### src/rtl/card_grid_if.sv
// Connection bundle between the card grid and its controller: cursor/button/verdict inputs and display outputs.
// The undo signal exists only when CARD_GRID_UNDO_EN is defined.
interface card_grid_if #(
    parameter int N  = 36,
    parameter int IW = 6
);
    logic          s;
    logic          mf;
    logic          ms;
    logic [N-1:0]  cur_bus;
`ifdef CARD_GRID_UNDO_EN
    logic          undo;
`endif
    logic [N-1:0]  sel_bus;
    logic [N-1:0]  blink_bus;
    logic [N-1:0]  hidden_bus;
    logic          pair_valid;
    logic [IW-1:0] pair_a;
    logic [IW-1:0] pair_b;
    logic          busy;
    logic [IW:0]   remaining;
    logic          all_clear;

`ifdef CARD_GRID_UNDO_EN
    modport master (
        output s, mf, ms, cur_bus, undo,
        input  sel_bus, blink_bus, hidden_bus, pair_valid, pair_a, pair_b, busy, remaining, all_clear
    );
    modport slave (
        input  s, mf, ms, cur_bus, undo,
        output sel_bus, blink_bus, hidden_bus, pair_valid, pair_a, pair_b, busy, remaining, all_clear
    );
`else
    modport master (
        output s, mf, ms, cur_bus,
        input  sel_bus, blink_bus, hidden_bus, pair_valid, pair_a, pair_b, busy, remaining, all_clear
    );
    modport slave (
        input  s, mf, ms, cur_bus,
        output sel_bus, blink_bus, hidden_bus, pair_valid, pair_a, pair_b, busy, remaining, all_clear
    );
`endif
endinterface

### src/rtl/card_grid.sv
// ROWS x COLS card grid: per-card VIS/SEL/BLINK/HID state, pair-selection control and display buses.
// Optional deselect-last-card feature enabled by defining CARD_GRID_UNDO_EN.
module card_grid #(
    parameter int ROWS         = 6,
    parameter int COLS         = 6,
    parameter int BLINK_CYCLES = 64,
    parameter int BLINK_HALF   = 8
) (
    input  logic       clk,
    input  logic       rst,
    card_grid_if.slave bus
);
    localparam int N  = ROWS * COLS;
    localparam int IW = (N > 1) ? $clog2(N) : 1;
    localparam int BW = $clog2(BLINK_CYCLES + 1);
    localparam int HW = (BLINK_HALF > 1) ? $clog2(BLINK_HALF) : 1;

    // Control state doubles as the selection count: IDLE=0, ONE=1, PAIR=2 cards selected.
    typedef enum logic [1:0] {ST_IDLE, ST_ONE, ST_PAIR, ST_BLINK} ctrl_e;

    ctrl_e         r_state;
    logic [N-1:0]  r_sel_bus;
    logic [N-1:0]  r_hid_bus;
    logic [N-1:0]  r_blk_mask;
    logic [N-1:0]  r_blink_bus;
    logic          r_pair_valid;
    logic [IW-1:0] r_pair_a;
    logic [IW-1:0] r_pair_b;
    logic          r_busy;
    logic [IW:0]   r_remaining;
    logic          r_all_clear;
    logic [BW-1:0] r_blink_cnt;
    logic [HW-1:0] r_phase_cnt;
    logic          r_phase;

    logic [IW-1:0] w_cur_idx;
    logic          w_cur_onehot;
    logic          w_cur_vis;
    logic          w_cur_sel;
    logic [N-1:0]  w_a_mask;
    logic [N-1:0]  w_b_mask;
    logic          w_fail;
    logic          w_ok;
    logic          w_undo;
    logic          w_sel;

    // NOTE: default assignment before the loop keeps this purely combinational (no latch).
    always_comb begin
        w_cur_idx = '0;
        for (int i = 0; i < N; i++) begin
            if (bus.cur_bus[i]) w_cur_idx = IW'(i);
        end
    end

    assign w_cur_onehot = (bus.cur_bus != '0) && ((bus.cur_bus & (bus.cur_bus - N'(1))) == '0);
    assign w_cur_vis    = ~|((r_sel_bus | r_hid_bus | r_blk_mask) & bus.cur_bus);
    assign w_cur_sel    = |(r_sel_bus & bus.cur_bus);
    assign w_a_mask     = N'(1) << r_pair_a;
    assign w_b_mask     = N'(1) << r_pair_b;

    // A verdict only counts against a pending pair; mf dominates a simultaneous ms.
    assign w_fail = r_pair_valid & bus.mf;
    assign w_ok   = r_pair_valid & bus.ms & ~bus.mf;

`ifdef CARD_GRID_UNDO_EN
    assign w_undo = bus.undo & ~r_busy & ((r_state == ST_ONE) || (r_state == ST_PAIR)) & ~w_fail & ~w_ok;
`else
    assign w_undo = 1'b0;
`endif

    assign w_sel = bus.s & w_cur_onehot & ~r_busy & ~w_undo;

    // NOTE: sequential state uses non-blocking assignments so every register sees pre-edge values.
    always_ff @(posedge clk) begin
        if (!rst) begin
            r_state      <= ST_IDLE;
            r_sel_bus    <= '0;
            r_hid_bus    <= '0;
            r_blk_mask   <= '0;
            r_blink_bus  <= '0;
            r_pair_valid <= 1'b0;
            r_pair_a     <= '0;
            r_pair_b     <= '0;
            r_busy       <= 1'b0;
            r_remaining  <= (IW+1)'(N);
            r_all_clear  <= 1'b0;
            r_blink_cnt  <= '0;
            r_phase_cnt  <= '0;
            r_phase      <= 1'b0;
        end else begin
            case (r_state)
                ST_IDLE: begin
                    if (w_sel && w_cur_vis) begin
                        r_sel_bus <= r_sel_bus | bus.cur_bus;
                        r_pair_a  <= w_cur_idx;
                        r_state   <= ST_ONE;
                    end
                end
                ST_ONE: begin
                    if (w_undo) begin
                        r_sel_bus <= r_sel_bus & ~w_a_mask;
                        r_state   <= ST_IDLE;
                    end else if (w_sel && w_cur_vis) begin
                        r_sel_bus    <= r_sel_bus | bus.cur_bus;
                        r_pair_b     <= w_cur_idx;
                        r_pair_valid <= 1'b1;
                        r_state      <= ST_PAIR;
                    end else if (w_sel && w_cur_sel) begin
                        r_sel_bus <= r_sel_bus & ~bus.cur_bus;
                        r_state   <= ST_IDLE;
                    end
                end
                ST_PAIR: begin
                    if (w_fail) begin
                        r_sel_bus    <= r_sel_bus & ~(w_a_mask | w_b_mask);
                        r_blk_mask   <= w_a_mask | w_b_mask;
                        r_blink_bus  <= w_a_mask | w_b_mask;
                        r_pair_valid <= 1'b0;
                        r_busy       <= 1'b1;
                        r_blink_cnt  <= '0;
                        r_phase_cnt  <= '0;
                        r_phase      <= 1'b1;
                        r_state      <= ST_BLINK;
                    end else if (w_ok) begin
                        r_sel_bus    <= r_sel_bus & ~(w_a_mask | w_b_mask);
                        r_hid_bus    <= r_hid_bus | w_a_mask | w_b_mask;
                        r_pair_valid <= 1'b0;
                        r_state      <= ST_IDLE;
                        if (r_remaining >= (IW+1)'(2)) begin
                            r_remaining <= r_remaining - (IW+1)'(2);
                            if (r_remaining == (IW+1)'(2)) r_all_clear <= 1'b1;
                        end
                    end else if (w_undo) begin
                        r_sel_bus    <= r_sel_bus & ~w_b_mask;
                        r_pair_valid <= 1'b0;
                        r_state      <= ST_ONE;
                    end
                end
                ST_BLINK: begin
                    if (r_blink_cnt == BW'(BLINK_CYCLES - 1)) begin
                        r_blk_mask  <= '0;
                        r_blink_bus <= '0;
                        r_busy      <= 1'b0;
                        r_phase     <= 1'b0;
                        r_phase_cnt <= '0;
                        r_state     <= ST_IDLE;
                    end else begin
                        r_blink_cnt <= r_blink_cnt + BW'(1);
                        if (r_phase_cnt == HW'(BLINK_HALF - 1)) begin
                            r_phase_cnt <= '0;
                            r_phase     <= ~r_phase;
                            r_blink_bus <= r_phase ? '0 : r_blk_mask;
                        end else begin
                            r_phase_cnt <= r_phase_cnt + HW'(1);
                        end
                    end
                end
                default: r_state <= ST_IDLE;
            endcase
        end
    end

    assign bus.sel_bus    = r_sel_bus;
    assign bus.blink_bus  = r_blink_bus;
    assign bus.hidden_bus = r_hid_bus;
    assign bus.pair_valid = r_pair_valid;
    assign bus.pair_a     = r_pair_a;
    assign bus.pair_b     = r_pair_b;
    assign bus.busy       = r_busy;
    assign bus.remaining  = r_remaining;
    assign bus.all_clear  = r_all_clear;
endmodule
### src/flat_wrapper.sv
// flat-port wrapper written by rule: the top's interface ports become plain ports
module card_grid_flat 
#(
    parameter int ROWS         = 6,
    parameter int COLS         = 6,
    parameter int BLINK_CYCLES = 64,
    parameter int BLINK_HALF   = 8
)
  (clk, rst, bus_s, bus_mf, bus_ms, bus_cur_bus, bus_sel_bus, bus_blink_bus, bus_hidden_bus, bus_pair_valid, bus_pair_a, bus_pair_b, bus_busy, bus_remaining, bus_all_clear);
  card_grid_if bus_i ();
  input  logic clk;
  input  logic rst;
  input wire logic [$bits(bus_i.s)-1:0] bus_s;
  input wire logic [$bits(bus_i.mf)-1:0] bus_mf;
  input wire logic [$bits(bus_i.ms)-1:0] bus_ms;
  input wire logic [$bits(bus_i.cur_bus)-1:0] bus_cur_bus;
  output wire logic [$bits(bus_i.sel_bus)-1:0] bus_sel_bus;
  output wire logic [$bits(bus_i.blink_bus)-1:0] bus_blink_bus;
  output wire logic [$bits(bus_i.hidden_bus)-1:0] bus_hidden_bus;
  output wire logic [$bits(bus_i.pair_valid)-1:0] bus_pair_valid;
  output wire logic [$bits(bus_i.pair_a)-1:0] bus_pair_a;
  output wire logic [$bits(bus_i.pair_b)-1:0] bus_pair_b;
  output wire logic [$bits(bus_i.busy)-1:0] bus_busy;
  output wire logic [$bits(bus_i.remaining)-1:0] bus_remaining;
  output wire logic [$bits(bus_i.all_clear)-1:0] bus_all_clear;
  assign bus_i.s = bus_s;
  assign bus_i.mf = bus_mf;
  assign bus_i.ms = bus_ms;
  assign bus_i.cur_bus = bus_cur_bus;
  assign bus_sel_bus = bus_i.sel_bus;
  assign bus_blink_bus = bus_i.blink_bus;
  assign bus_hidden_bus = bus_i.hidden_bus;
  assign bus_pair_valid = bus_i.pair_valid;
  assign bus_pair_a = bus_i.pair_a;
  assign bus_pair_b = bus_i.pair_b;
  assign bus_busy = bus_i.busy;
  assign bus_remaining = bus_i.remaining;
  assign bus_all_clear = bus_i.all_clear;
  card_grid #(.ROWS(ROWS), .COLS(COLS), .BLINK_CYCLES(BLINK_CYCLES), .BLINK_HALF(BLINK_HALF)) u_core (.clk(clk), .rst(rst), .bus(bus_i));
endmodule
### config.mk
export PLATFORM = ihp-sg13g2
export DESIGN_NAME = card_grid_flat
export DESIGN_NICKNAME = d
export VERILOG_FILES = /design/src/rtl/card_grid_if.sv /design/src/rtl/card_grid.sv /design/src/flat_wrapper.sv
export SDC_FILE = /design/constraint.sdc
export NUM_CORES = 1
export LEC_CHECK = 0
export ABC_AREA = 0
export BUFFER_PORTS_ARGS = -buffer_cell sg13g2_buf_4
export CAP_MARGIN = 20
export CORE_MARGIN = 20
export CORE_UTILIZATION = 35
export CTS_CLUSTER_SIZE = 6
export DETAILED_ROUTE_END_ITERATION = 10
export HOLD_SLACK_MARGIN = 0.03
export PLACE_DENSITY_LB_ADDON = 0.1
export SLEW_MARGIN = 40
export SYNTH_ARGS = -nofsm -noshare
export SYNTH_HDL_FRONTEND = slang
export SYNTH_SLANG_ARGS = --single-unit
export TNS_END_PERCENT = 10
### constraint.sdc
create_clock -name clk -period 1.97 [get_ports clk]
set_input_delay 0.0985 -clock clk [delete_from_list [all_inputs] [get_ports clk]]
set_output_delay 0.0985 -clock clk [all_outputs]
set_load 0.02 [all_outputs]
==> impl_metrics.json, run 1 <==
{
  "outcome": "finished with violations",
  "violations": "max-fanout violations, negative setup slack",
  "arrival_ns": 2.32,
  "period_needed_ns": 2.05,
  "drv_fanout": 1,
  "relSlewSlack_pct": 80.4,
  "port_buffers": 169,
  "grt_pass1_wl_um": 87400,
  "finalClockSkew_ns": 0.0223,
  "stdcell_count": 1743,
  "drt_iter0_drc": 938,
  "cp-end-kind": "register",
  "crit_type": "register to register",
  "synth_comb_area_leader": "simple AND/OR/NAND/NOR gates",
  "muxShareOfSynthArea_pct": 0.195,
  "wl_um": 61100,
  "period_share_pct": 104,
  "timing.fmax_mhz": 487,
  "wl_per_cell_um": 35.1,
  "grt_pass1_vias": 10840,
  "final_util_pct": 48.3,
  "n_antenna_cell": 0,
  "grt_start_max_net_pins": 17,
  "yosys_warnings": 1,
  "path_depth": 12,
  "syn_to_final_growth_pct": 35.5,
  "antenna_found_initial": 0,
  "drv_slew": 0,
  "drtPass1Iterations": 5,
  "hold_path_class": "input pin to register",
  "setup_viol": 36,
  "leakage_nw": 1840,
  "synth_xor_area_share_pct": 0.468,
  "start_util_pct": 35.7,
  "drv_cap": 0,
  "pwr_density_cell_nw_per_um2": 354,
  "via_count": 11017,
  "synth_area_um2": 18600,
  "ys_types": 35,
  "rr_worst_depth": 12,
  "cpMaxStageDelayCell": "o21ai_1",
  "final_common_cell": "buf_1",
  "grt_overflow": 0,
  "clock_latency_ns": 0.39,
  "worstPathRequired_ns": 2.24,
  "cts_buffers": 49,
  "synth_area_per_cell_um2": 15.4,
  "gp_congestion": 0.546,
  "die_h_um": 270,
  "num_rows": 60,
  "synthSimpleGateAreaFrac_pct": 22.7,
  "setup_ws_ns": -0.0831,
  "die_area_um2": 73200,
  "hold_viol": 0,
  "place_inst": 1652,
  "synth_cells": 1205,
  "track_usage_pct": 10.8,
  "whs_path_depth": 3,
  "drc_errors": 0,
  "drive_gt1_share_pct": 16.2,
  "taps": 0,
  "ys_ff_latch": 178,
  "ios": 171,
  "dpl.hpwl_um": 50100,
  "cts_sinks": 178,
  "htreeDepth": 5,
  "ys_seq_area_share_pct": 46.9,
  "final_cell_mix": "189 x buf_1, 178 x buf_4, 178 x tiehi, 176 x dfrbpq_1, 167 x nor2_1",
  "total_power_mw": 8.92,
  "worst_slew_pin_slew_ns": 0.492,
  "crit_family": "simple AND/OR/NAND/NOR gates",
  "core_area_um2": 52100,
  "whs_ns": 0.0499,
  "synth_compound_area_share_pct": 21.7,
  "worst_ir_drop_vdd_v": 0.00875,
  "clockBufferDepth": 3,
  "cts_tree": "done",
  "dieWidth_um": 270,
  "crit_buf_inv": 4,
  "root_buffer": "buf_8",
  "vias_per_cell": 6.32,
  "max_stage_delay_ns": 0.31,
  "crit_path_start_kind": "register",
  "clkTransAtPathRegs_ns": 0.03,
  "worstPathCellList": "o21ai_1, nand4_1, nor4_1, buf_2, and4_2, a21oi_2, nor4_2, buf_8, buf_2, buf_8, a221oi_1, a21o_1",
  "antenna_left": 0,
  "crit_fanout": 8,
  "layout.nets": 1772,
  "rsz0062_at_grt": "true"
}
==> layer usage <==
metal	vias up	GRT usage (%)	wire, um
Metal1	5375	-	-
Metal2	5183	26.5	30300
Metal3	451	17.3	27300
Metal4	8	0.569	3540
Metal5	-	0	26
==> cell families after synthesis <==
family	after synthesis
other cells	2
mux	2
buf+inv	159
flops	178
compound gates	368
simple gates	490
xor+xnor	6
==> final timing paths <==
path / endpoint / slack, ns / from
worst max-delay path: u_core.bus.sel_bus[23] / -0.08 / u_core.r_blk_mask[1]
worst max register to register: u_core.bus.sel_bus[23] / -0.08 / u_core.r_blk_mask[1]
worst min-delay path: u_core.bus.sel_bus[32] / 0.05 / bus_cur_bus[32]
worst min register to register: u_core.bus.all_clear / 0.30 / u_core.bus.all_clear
==> tightest hold or removal path, delay by kind of cell <==
kind,cells,cell delay [ns]
AOI/OAI and AO/OA,1,0.11
buffers and inverters,2,0.17
==> power breakdown <==
group          internal [mW]     switching [mW]
Clock                   2.43               1.24
Sequential              4.89  0.000000000000538
Combinational          0.124              0.233
==> state kept, by name, summed over array words and instances, names as in the netlist, 6 cells and up <==
register               cells
u_core.bus.blink_bus      36
u_core.r_blink_cnt         7
u_core.bus.pair_a          6
u_core.bus.hidden_bus     36
u_core.r_blk_mask         36
u_core.bus.pair_b          6
u_core.bus.remaining       6
u_core.bus.sel_bus        36
==> cell usage after synthesis <==
master / n / share of area (%)
nor3_1: 58 / 2.8
buf_2: 4 / 0.20
nor3_2: 1 / 0.088
nor2_1: 167 / 6.5
tielo: 1 / 0.039
nand4_1: 28 / 1.6
nor4_2: 5 / 0.59
a21o_1: 47 / 3.2
buf_1: 105 / 4.1
a221oi_1: 75 / 5.9
inv_1: 27 / 0.79
nand2_1: 103 / 4.0
or2_1: 14 / 0.68
and2_1: 11 / 0.54
buf_16: 3 / 0.73
nand3_1: 23 / 1.1
buf_8: 11 / 1.4
nor2b_1: 14 / 0.68
dfrbpq_1: 178 / 47
nor4_1: 14 / 0.82
tiehi: 1 / 0.039
mux2_1: 2 / 0.20
o21ai_1: 98 / 4.8
or3_1: 1 / 0.068
nand3b_1: 7 / 0.48
and4_1: 8 / 0.62
a22oi_1: 64 / 3.7
nand2b_1: 26 / 1.3
and3_1: 3 / 0.20
a21oi_1: 83 / 4.1
a21o_2: 1 / 0.078
xnor2_1: 1 / 0.078
buf_4: 9 / 0.70
or4_1: 7 / 0.55
xor2_1: 5 / 0.39
==> repair_timing <==
| item | CTS | global route |
|---|---|---|
| pin swaps | 8 | 5 |
| hold buffers | 15 | 5 |
| hold endpoints to repair | 16 | 5 |
| setup endpoints to repair | 50 | 51 |
| setup buffers | 4 | 6 |
| gates resized for setup | 19 | 8 |
==> area by class of cell <==
| type | instances | area (um2) |
|---|---|---|
| repair buffers | 430 | 5050 |
| multi-input cells | 866 | 8400 |
| flip-flops and latches | 178 | 8720 |
| clock buffers | 49 | 1500 |
| clock inverters | 14 | 76.2 |
| tie cells | 179 | 1300 |
| inverters | 27 | 147 |
| fillers | 3094 | 26900 |
==> per-stage QoR <==
stage          cell area (um2)  setup WS, ns  setup TNS [ns]
4_1_cts                  25000       -0.0178          -0.115
6_report                 25200       -0.0831           -1.19
3_3_place_gp             23000        -0.126           -3.29
2_1_floorplan            19900         0.145               0
5_1_grt                  25200        -0.146           -4.77
3_5_place_dp             23000        -0.162           -4.97
Note: power is estimated with default switching activity, not from simulation.
==> run 2: changes to the inputs <==
--- a/config.mk
+++ b/config.mk
@@ -10,6 +10,7 @@
 export CAP_MARGIN = 20
 export CORE_MARGIN = 20
 export CORE_UTILIZATION = 35
+export CTS_BUF_LIST = sg13g2_buf_4 sg13g2_buf_8
 export CTS_CLUSTER_SIZE = 6
 export DETAILED_ROUTE_END_ITERATION = 10
 export HOLD_SLACK_MARGIN = 0.03
==> run 2 against run 1 <==
Compared with the run above: the flow still finishes with violations (max-fanout violations, negative setup slack); clock skew down 0.010 ns; sequential share of layout area rose by 0.94 points; fmax up 3.3%; critical path type unchanged; critical endpoint is now u_core.bus.sel_bus[35].
==> impl_metrics.json, run 2 (synthesis results as in run 1) <==
{
  "outcome": "finished with violations",
  "violations": "max-fanout violations, negative setup slack",
  "cpMaxStageDelayCell": "o21ai_1",
  "worstPathRequired_ns": 2.16,
  "ios": 171,
  "leakage_nw": 1870,
  "arrival_ns": 2.18,
  "vias_per_cell": 6.30,
  "rsz0062_at_grt": "true",
  "hold_end": "u_core.bus.sel_bus[35]",
  "r2r_start": "u_core.r_blk_mask[1]",
  "n_antenna_cell": 0,
  "layout.nets": 1755,
  "cts_sinks": 178,
  "worst_slew_pin_slew_ns": 0.454,
  "port_buffers": 169,
  "setup_ws_ns": -0.0172,
  "p_int_mw": 6.84,
  "grt_overflow": 0,
  "place_ws_ns": -0.162,
  "cts_buffers": 49,
  "crit_fanout": 8,
  "path_common_cell": "buf_8",
  "die_h_um": 270,
  "drv_fanout": 1,
  "clkTransAtPathRegs_ns": 0.03,
  "final_common_cell": "buf_1",
  "grt_pass1_wl_um": 87000,
  "relSlewSlack_pct": 81.9,
  "clockBufferDepth": 3,
  "period_share_pct": 101,
  "hold_viol": 0,
  "period_needed_ns": 1.99,
  "pwr-share-seq_pct": 59.4,
  "drv_slew": 0,
  "antenna_left": 0,
  "r2r_slack_ns": -0.02,
  "worstPathCellList": "o21ai_1, nand4_1, nor4_1, buf_2, and4_2, a21oi_2, nor4_2, buf_8, buf_8, a221oi_1, a21o_1",
  "root_buffer": "buf_8",
  "max_stage_delay_ns": 0.31,
  "wl_um": 60600,
  "timing.fmax_mhz": 503,
  "crit_buf_inv": 3,
  "dpl.hpwl_um": 50100,
  "drive_gt1_share_pct": 16.2,
  "rr_worst_depth": 11,
  "clock_latency_ns": 0.32,
  "grt_pass1_vias": 10769,
  "grt_start_max_net_pins": 17,
  "die_area_um2": 73200,
  "htreeDepth": 5,
  "cp-end-kind": "register",
  "track_usage_pct": 10.8,
  "hp-start": "bus_cur_bus[35]",
  "share_comb_of_total_power_pct": 4.1,
  "drv_cap": 0,
  "via_count": 10872,
  "core_area_um2": 52100,
  "cts_tree": "done",
  "hold_path_class": "input pin to register",
  "worst_ir_drop_vdd_v": 0.00617,
  "drc_errors": 0,
  "whs_path_depth": 2,
  "dieWidth_um": 270,
  "drtPass1Iterations": 5,
  "crit-reg2reg-capture": "u_core.bus.sel_bus[35]",
  "pwr_density_cell_nw_per_um2": 335,
  "wl_per_cell_um": 35.1,
  "antenna_found_initial": 0,
  "taps": 0,
  "setup_viol": 7,
  "syn_to_final_growth_pct": 31.9,
  "num_rows": 60,
  "drt_iter0_drc": 854,
  "whs_ns": 0.0540,
  "switching_power_mw": 1.38,
  "crit_type": "register to register",
  "gp_congestion": 0.546,
  "final_cell_mix": "188 x buf_1, 178 x buf_4, 178 x tiehi, 176 x dfrbpq_1, 167 x nor2_1",
  "finalClockSkew_ns": 0.0119,
  "switching_share_pct": 16.7,
  "crit_path_start_kind": "register",
  "start_util_pct": 35.7,
  "crit_family": "simple AND/OR/NAND/NOR gates",
  "fillerInstances": 3129,
  "clkPwrFrac_pct": 36.4
}
-- run 2: power by group through the flow --
stage / clock, mW / sequential (mW) / combinational (mW)
after floorplan: 0 / 4.93 / 0.176
after global placement: 0 / 4.93 / 0.321
after detailed placement: 0 / 4.93 / 0.320
after CTS: 3.01 / 4.88 / 0.330
after global routing: 3.18 / 4.88 / 0.372
final: 2.99 / 4.89 / 0.340
-- run 2: worst max path at each step --
stage                              from  depth (start not counted)  slack, ns                     end
3_5_place_dp       u_core.r_blk_mask[1]                         11      -0.16  u_core.bus.sel_bus[27]
2_1_floorplan           bus_cur_bus[11]                         13       0.15  u_core.bus.sel_bus[10]
6_report           u_core.r_blk_mask[1]                         11      -0.02  u_core.bus.sel_bus[35]
5_1_grt        u_core.bus.hidden_bus[1]                         11      -0.13  u_core.bus.sel_bus[35]
4_1_cts        u_core.bus.hidden_bus[1]                         10      -0.03  u_core.bus.sel_bus[16]
3_3_place_gp       u_core.r_blk_mask[1]                         11      -0.13   u_core.bus.sel_bus[1]
-- run 2: layer usage --
metal	part of all wire, %	up-vias	GRT usage [%]	wire (um)
Metal4	6.4	12	0.569	3890
Metal3	45	434	17.3	27000
Metal2	49	5084	26.4	29600
Metal1	-	5342	-	-
Metal5	0.069	-	0	42
-- run 2: stage by stage --
stage / total power [mW] / std cells / area (um2) / TNS, ns / util [%]
floorplan: 5.11 / 1382 / 19900 / 0 / -
global placement: 5.25 / 1652 / 23000 / -3.29 / 44.1
detailed placement: 5.25 / 1652 / 23000 / -4.97 / 44.1
CTS: 8.23 / 1724 / 24400 / -0.248 / 46.9
global route: 8.43 / 1726 / 24500 / -3.70 / 47.0
finish: 8.22 / 1726 / 24500 / -0.0497 / 47.0
-- run 2: repair_timing --
| action | 4_1_cts | 5_1_grt |
|---|---|---|
| hold buffers | 7 | 0 |
| setup buffers | 3 | 2 |
| hold endpoints to repair | 8 | 0 |
| gates resized for setup | 10 | 11 |
| pin swaps | 7 | 9 |
| endpoints found under the setup margin | 48 | 48 |
-- run 2: cell type report --
| class | instances | area (um2) | area share, % |
|---|---|---|---|
| multi-input cells | 866 | 8400 | 34.2 |
| repair buffers | 413 | 4730 | 19.3 |
| clock inverters | 14 | 76.2 | 0.311 |
| flip-flops and latches | 178 | 8720 | 35.6 |
| inverters | 27 | 147 | 0.599 |
| tie cells | 179 | 1300 | 5.30 |
| clock buffers | 49 | 1160 | 4.71 |
==> run 3: changes to the inputs <==
--- a/config.mk
+++ b/config.mk
@@ -8,6 +8,7 @@
 export ABC_AREA = 0
 export BUFFER_PORTS_ARGS = -buffer_cell sg13g2_buf_4
 export CAP_MARGIN = 20
+export CORE_ASPECT_RATIO = 1.1
 export CORE_MARGIN = 20
 export CORE_UTILIZATION = 35
 export CTS_BUF_LIST = sg13g2_buf_4 sg13g2_buf_8
@@ -15,6 +16,7 @@
 export DETAILED_ROUTE_END_ITERATION = 10
 export HOLD_SLACK_MARGIN = 0.03
 export PLACE_DENSITY_LB_ADDON = 0.1
+export SETUP_SLACK_MARGIN = 0.1
 export SLEW_MARGIN = 40
 export SYNTH_ARGS = -nofsm -noshare
 export SYNTH_HDL_FRONTEND = slang
==> run 3 against run 2 <==
Compared with the run above: the run ends with max-fanout violations unresolved; register-to-register slack improved by 0.09 ns; fmax is 4.7% higher; first-iteration DRC count fell by 0.70%; die area about the same; clock skew fell by 0.0044 ns; critical path depth rose by 1; highest routed layer unchanged.
==> impl_metrics.json, run 3 (synthesis results as in run 1) <==
{
  "outcome": "finished with violations",
  "violations": "max-fanout violations",
  "critical_path.startpoint": "u_core.r_blk_mask[3]",
  "hold_viol": 0,
  "taps": 0,
  "drc_errors": 0,
  "cts_sinks": 178,
  "cp-end-kind": "register",
  "antenna_left": 0,
  "worst_ir_drop_vdd_v": 0.00515,
  "drv_cap": 0,
  "r2r_start": "u_core.r_blk_mask[3]",
  "hold_path_class": "input pin to register",
  "n_antenna_cell": 0,
  "antenna_found_initial": 0,
  "period_share_pct": 96.4,
  "drt_iter0_drc": 848,
  "total_power_mw": 8.22,
  "rr_worst_depth": 12,
  "pwr_density_cell_nw_per_um2": 332,
  "syn_to_final_growth_pct": 33.2,
  "drv_slew": 0,
  "cts_buffers": 49,
  "clockBufferDepth": 3,
  "dpl.hpwl_um": 48500,
  "final_cell_mix": "186 x buf_1, 178 x tiehi, 175 x dfrbpq_1, 172 x buf_4, 167 x nor2_1",
  "vias_per_cell": 6.22,
  "switching_share_pct": 16.8,
  "crit_type": "register to register",
  "final_common_cell": "buf_1",
  "rsz0062_at_grt": "true",
  "drtPass1Iterations": 5,
  "relSlewSlack_pct": 81.3,
  "cts_tree": "done",
  "whs_ns": 0.0630,
  "gp_congestion": 0.562,
  "setup_viol": 0,
  "arrival_ns": 2.10,
  "period_needed_ns": 1.90,
  "clock_latency_ns": 0.31,
  "grt_pass1_vias": 11072,
  "die_area_um2": 73200,
  "fillerInstances": 3209,
  "whs_path_depth": 3,
  "dieWidth_um": 260,
  "crit_path_start_kind": "register",
  "core_area_um2": 52200,
  "grt_overflow": 0,
  "finalClockSkew_ns": 0.00754,
  "drive_gt1_share_pct": 17.3,
  "hp-start": "bus_cur_bus[12]",
  "grt_start_max_net_pins": 17,
  "leakage_nw": 1850,
  "grt_pass1_wl_um": 86600,
  "via_count": 10830,
  "timing.fmax_mhz": 527,
  "htreeDepth": 5,
  "worstPathRequired_ns": 2.17,
  "num_rows": 63,
  "final_util_pct": 47.4,
  "root_buffer": "buf_8",
  "p_int_mw": 6.84,
  "die_h_um": 282,
  "pwr-share-seq_pct": 59.4,
  "start_util_pct": 35.6,
  "share_comb_of_total_power_pct": 4.0,
  "clkPwrFrac_pct": 36.6,
  "wl_um": 59400,
  "clkTransAtPathRegs_ns": 0.03,
  "ios": 171,
  "port_buffers": 169,
  "worst_slew_pin_slew_ns": 0.469,
  "drv_fanout": 1,
  "wl_per_cell_um": 34.1,
  "crit_fanout": 6,
  "track_usage_pct": 10.6,
  "switching_power_mw": 1.39,
  "layout.nets": 1769
}
==> run 3: changes by cell type in the layout (fill, tap and decap cells not counted), moves of 2 or more <==
cell and change:
nor4_2 +2, buf_8 +3, dlygate4sd3_1 +5, nand2_1 -3, buf_4 -6, a21oi_2 +3
buf_2 +14, buf_1 -2, a21oi_1 -3, nand2_2 +3, nor4_1 -2
==> run 3: worst paths after layout <==
kind	endpoint	slack, ns
max	u_core.bus.sel_bus[7]	0.07
min	u_core.bus.sel_bus[12]	0.06
max reg2reg	u_core.bus.sel_bus[7]	0.07
min reg2reg	u_core.bus.all_clear	0.30
==> run 3: routing by layer <==
metal	global-route usage, %	wire, um
Metal2	24.7	28200
Metal3	17.9	28000
Metal4	0.430	2960
Metal5	0.0373	210
==> run 3: per-stage QoR <==
| stage | setup WS (ns) | std cells | cell area (um2) | TNS [ns] |
|---|---|---|---|---|
| after detailed placement | -0.121 | 1661 | 23000 | -3.16 |
| after CTS | 0.0541 | 1739 | 24600 | 0 |
| after global routing | -0.0328 | 1740 | 24800 | -0.245 |
| after global placement | -0.0690 | 1661 | 23000 | -1.32 |
| after floorplan | 0.145 | 1382 | 19900 | 0 |
| final | 0.0714 | 1740 | 24800 | 0 |
==> run 3: final cells by class <==
type | count | area (um2) | share of cell area [%]
Sequential cell | 178 | 8730 | 35.2
Tie cell | 179 | 1300 | 5.25
Clock buffer | 49 | 1160 | 4.67
Inverter | 27 | 147 | 0.593
Timing Repair Buffer | 427 | 4910 | 19.8
Clock inverter | 14 | 76.2 | 0.308
Multi-Input combinational cell | 866 | 8450 | 34.1
==> run 3: timing repair <==
action | 4_1_cts | 5_1_grt
pin swaps | 8 | 28
gates resized for setup | 12 | 29
hold buffers | 12 | 0
endpoints found under the setup margin | 46 | 51
setup buffers | 3 | 1
hold endpoints to repair | 12 | 0
==> run 3: critical path, stage by stage, from the launching register on <==
cell,delay [ns]
dfrbpq_1,0.19
o21ai_1,0.19
buf_8,0.13
nand4_1,0.14
nor4_2,0.18
and4_2,0.24
a21oi_2,0.05
nor4_2,0.14
buf_2,0.12
buf_8,0.09
buf_2,0.09
a221oi_1,0.07
a21o_1,0.14
==> run 3: power groups by stage <==
| stage | clock (mW) | combinational, mW | sequential [mW] |
|---|---|---|---|
| 2_1_floorplan | 0 | 0.176 | 4.93 |
| 3_5_place_dp | 0 | 0.298 | 4.93 |
| 6_report | 3.01 | 0.325 | 4.88 |
| 5_1_grt | 3.21 | 0.357 | 4.88 |
| 3_3_place_gp | 0 | 0.300 | 4.93 |
| 4_1_cts | 3.05 | 0.315 | 4.88 |
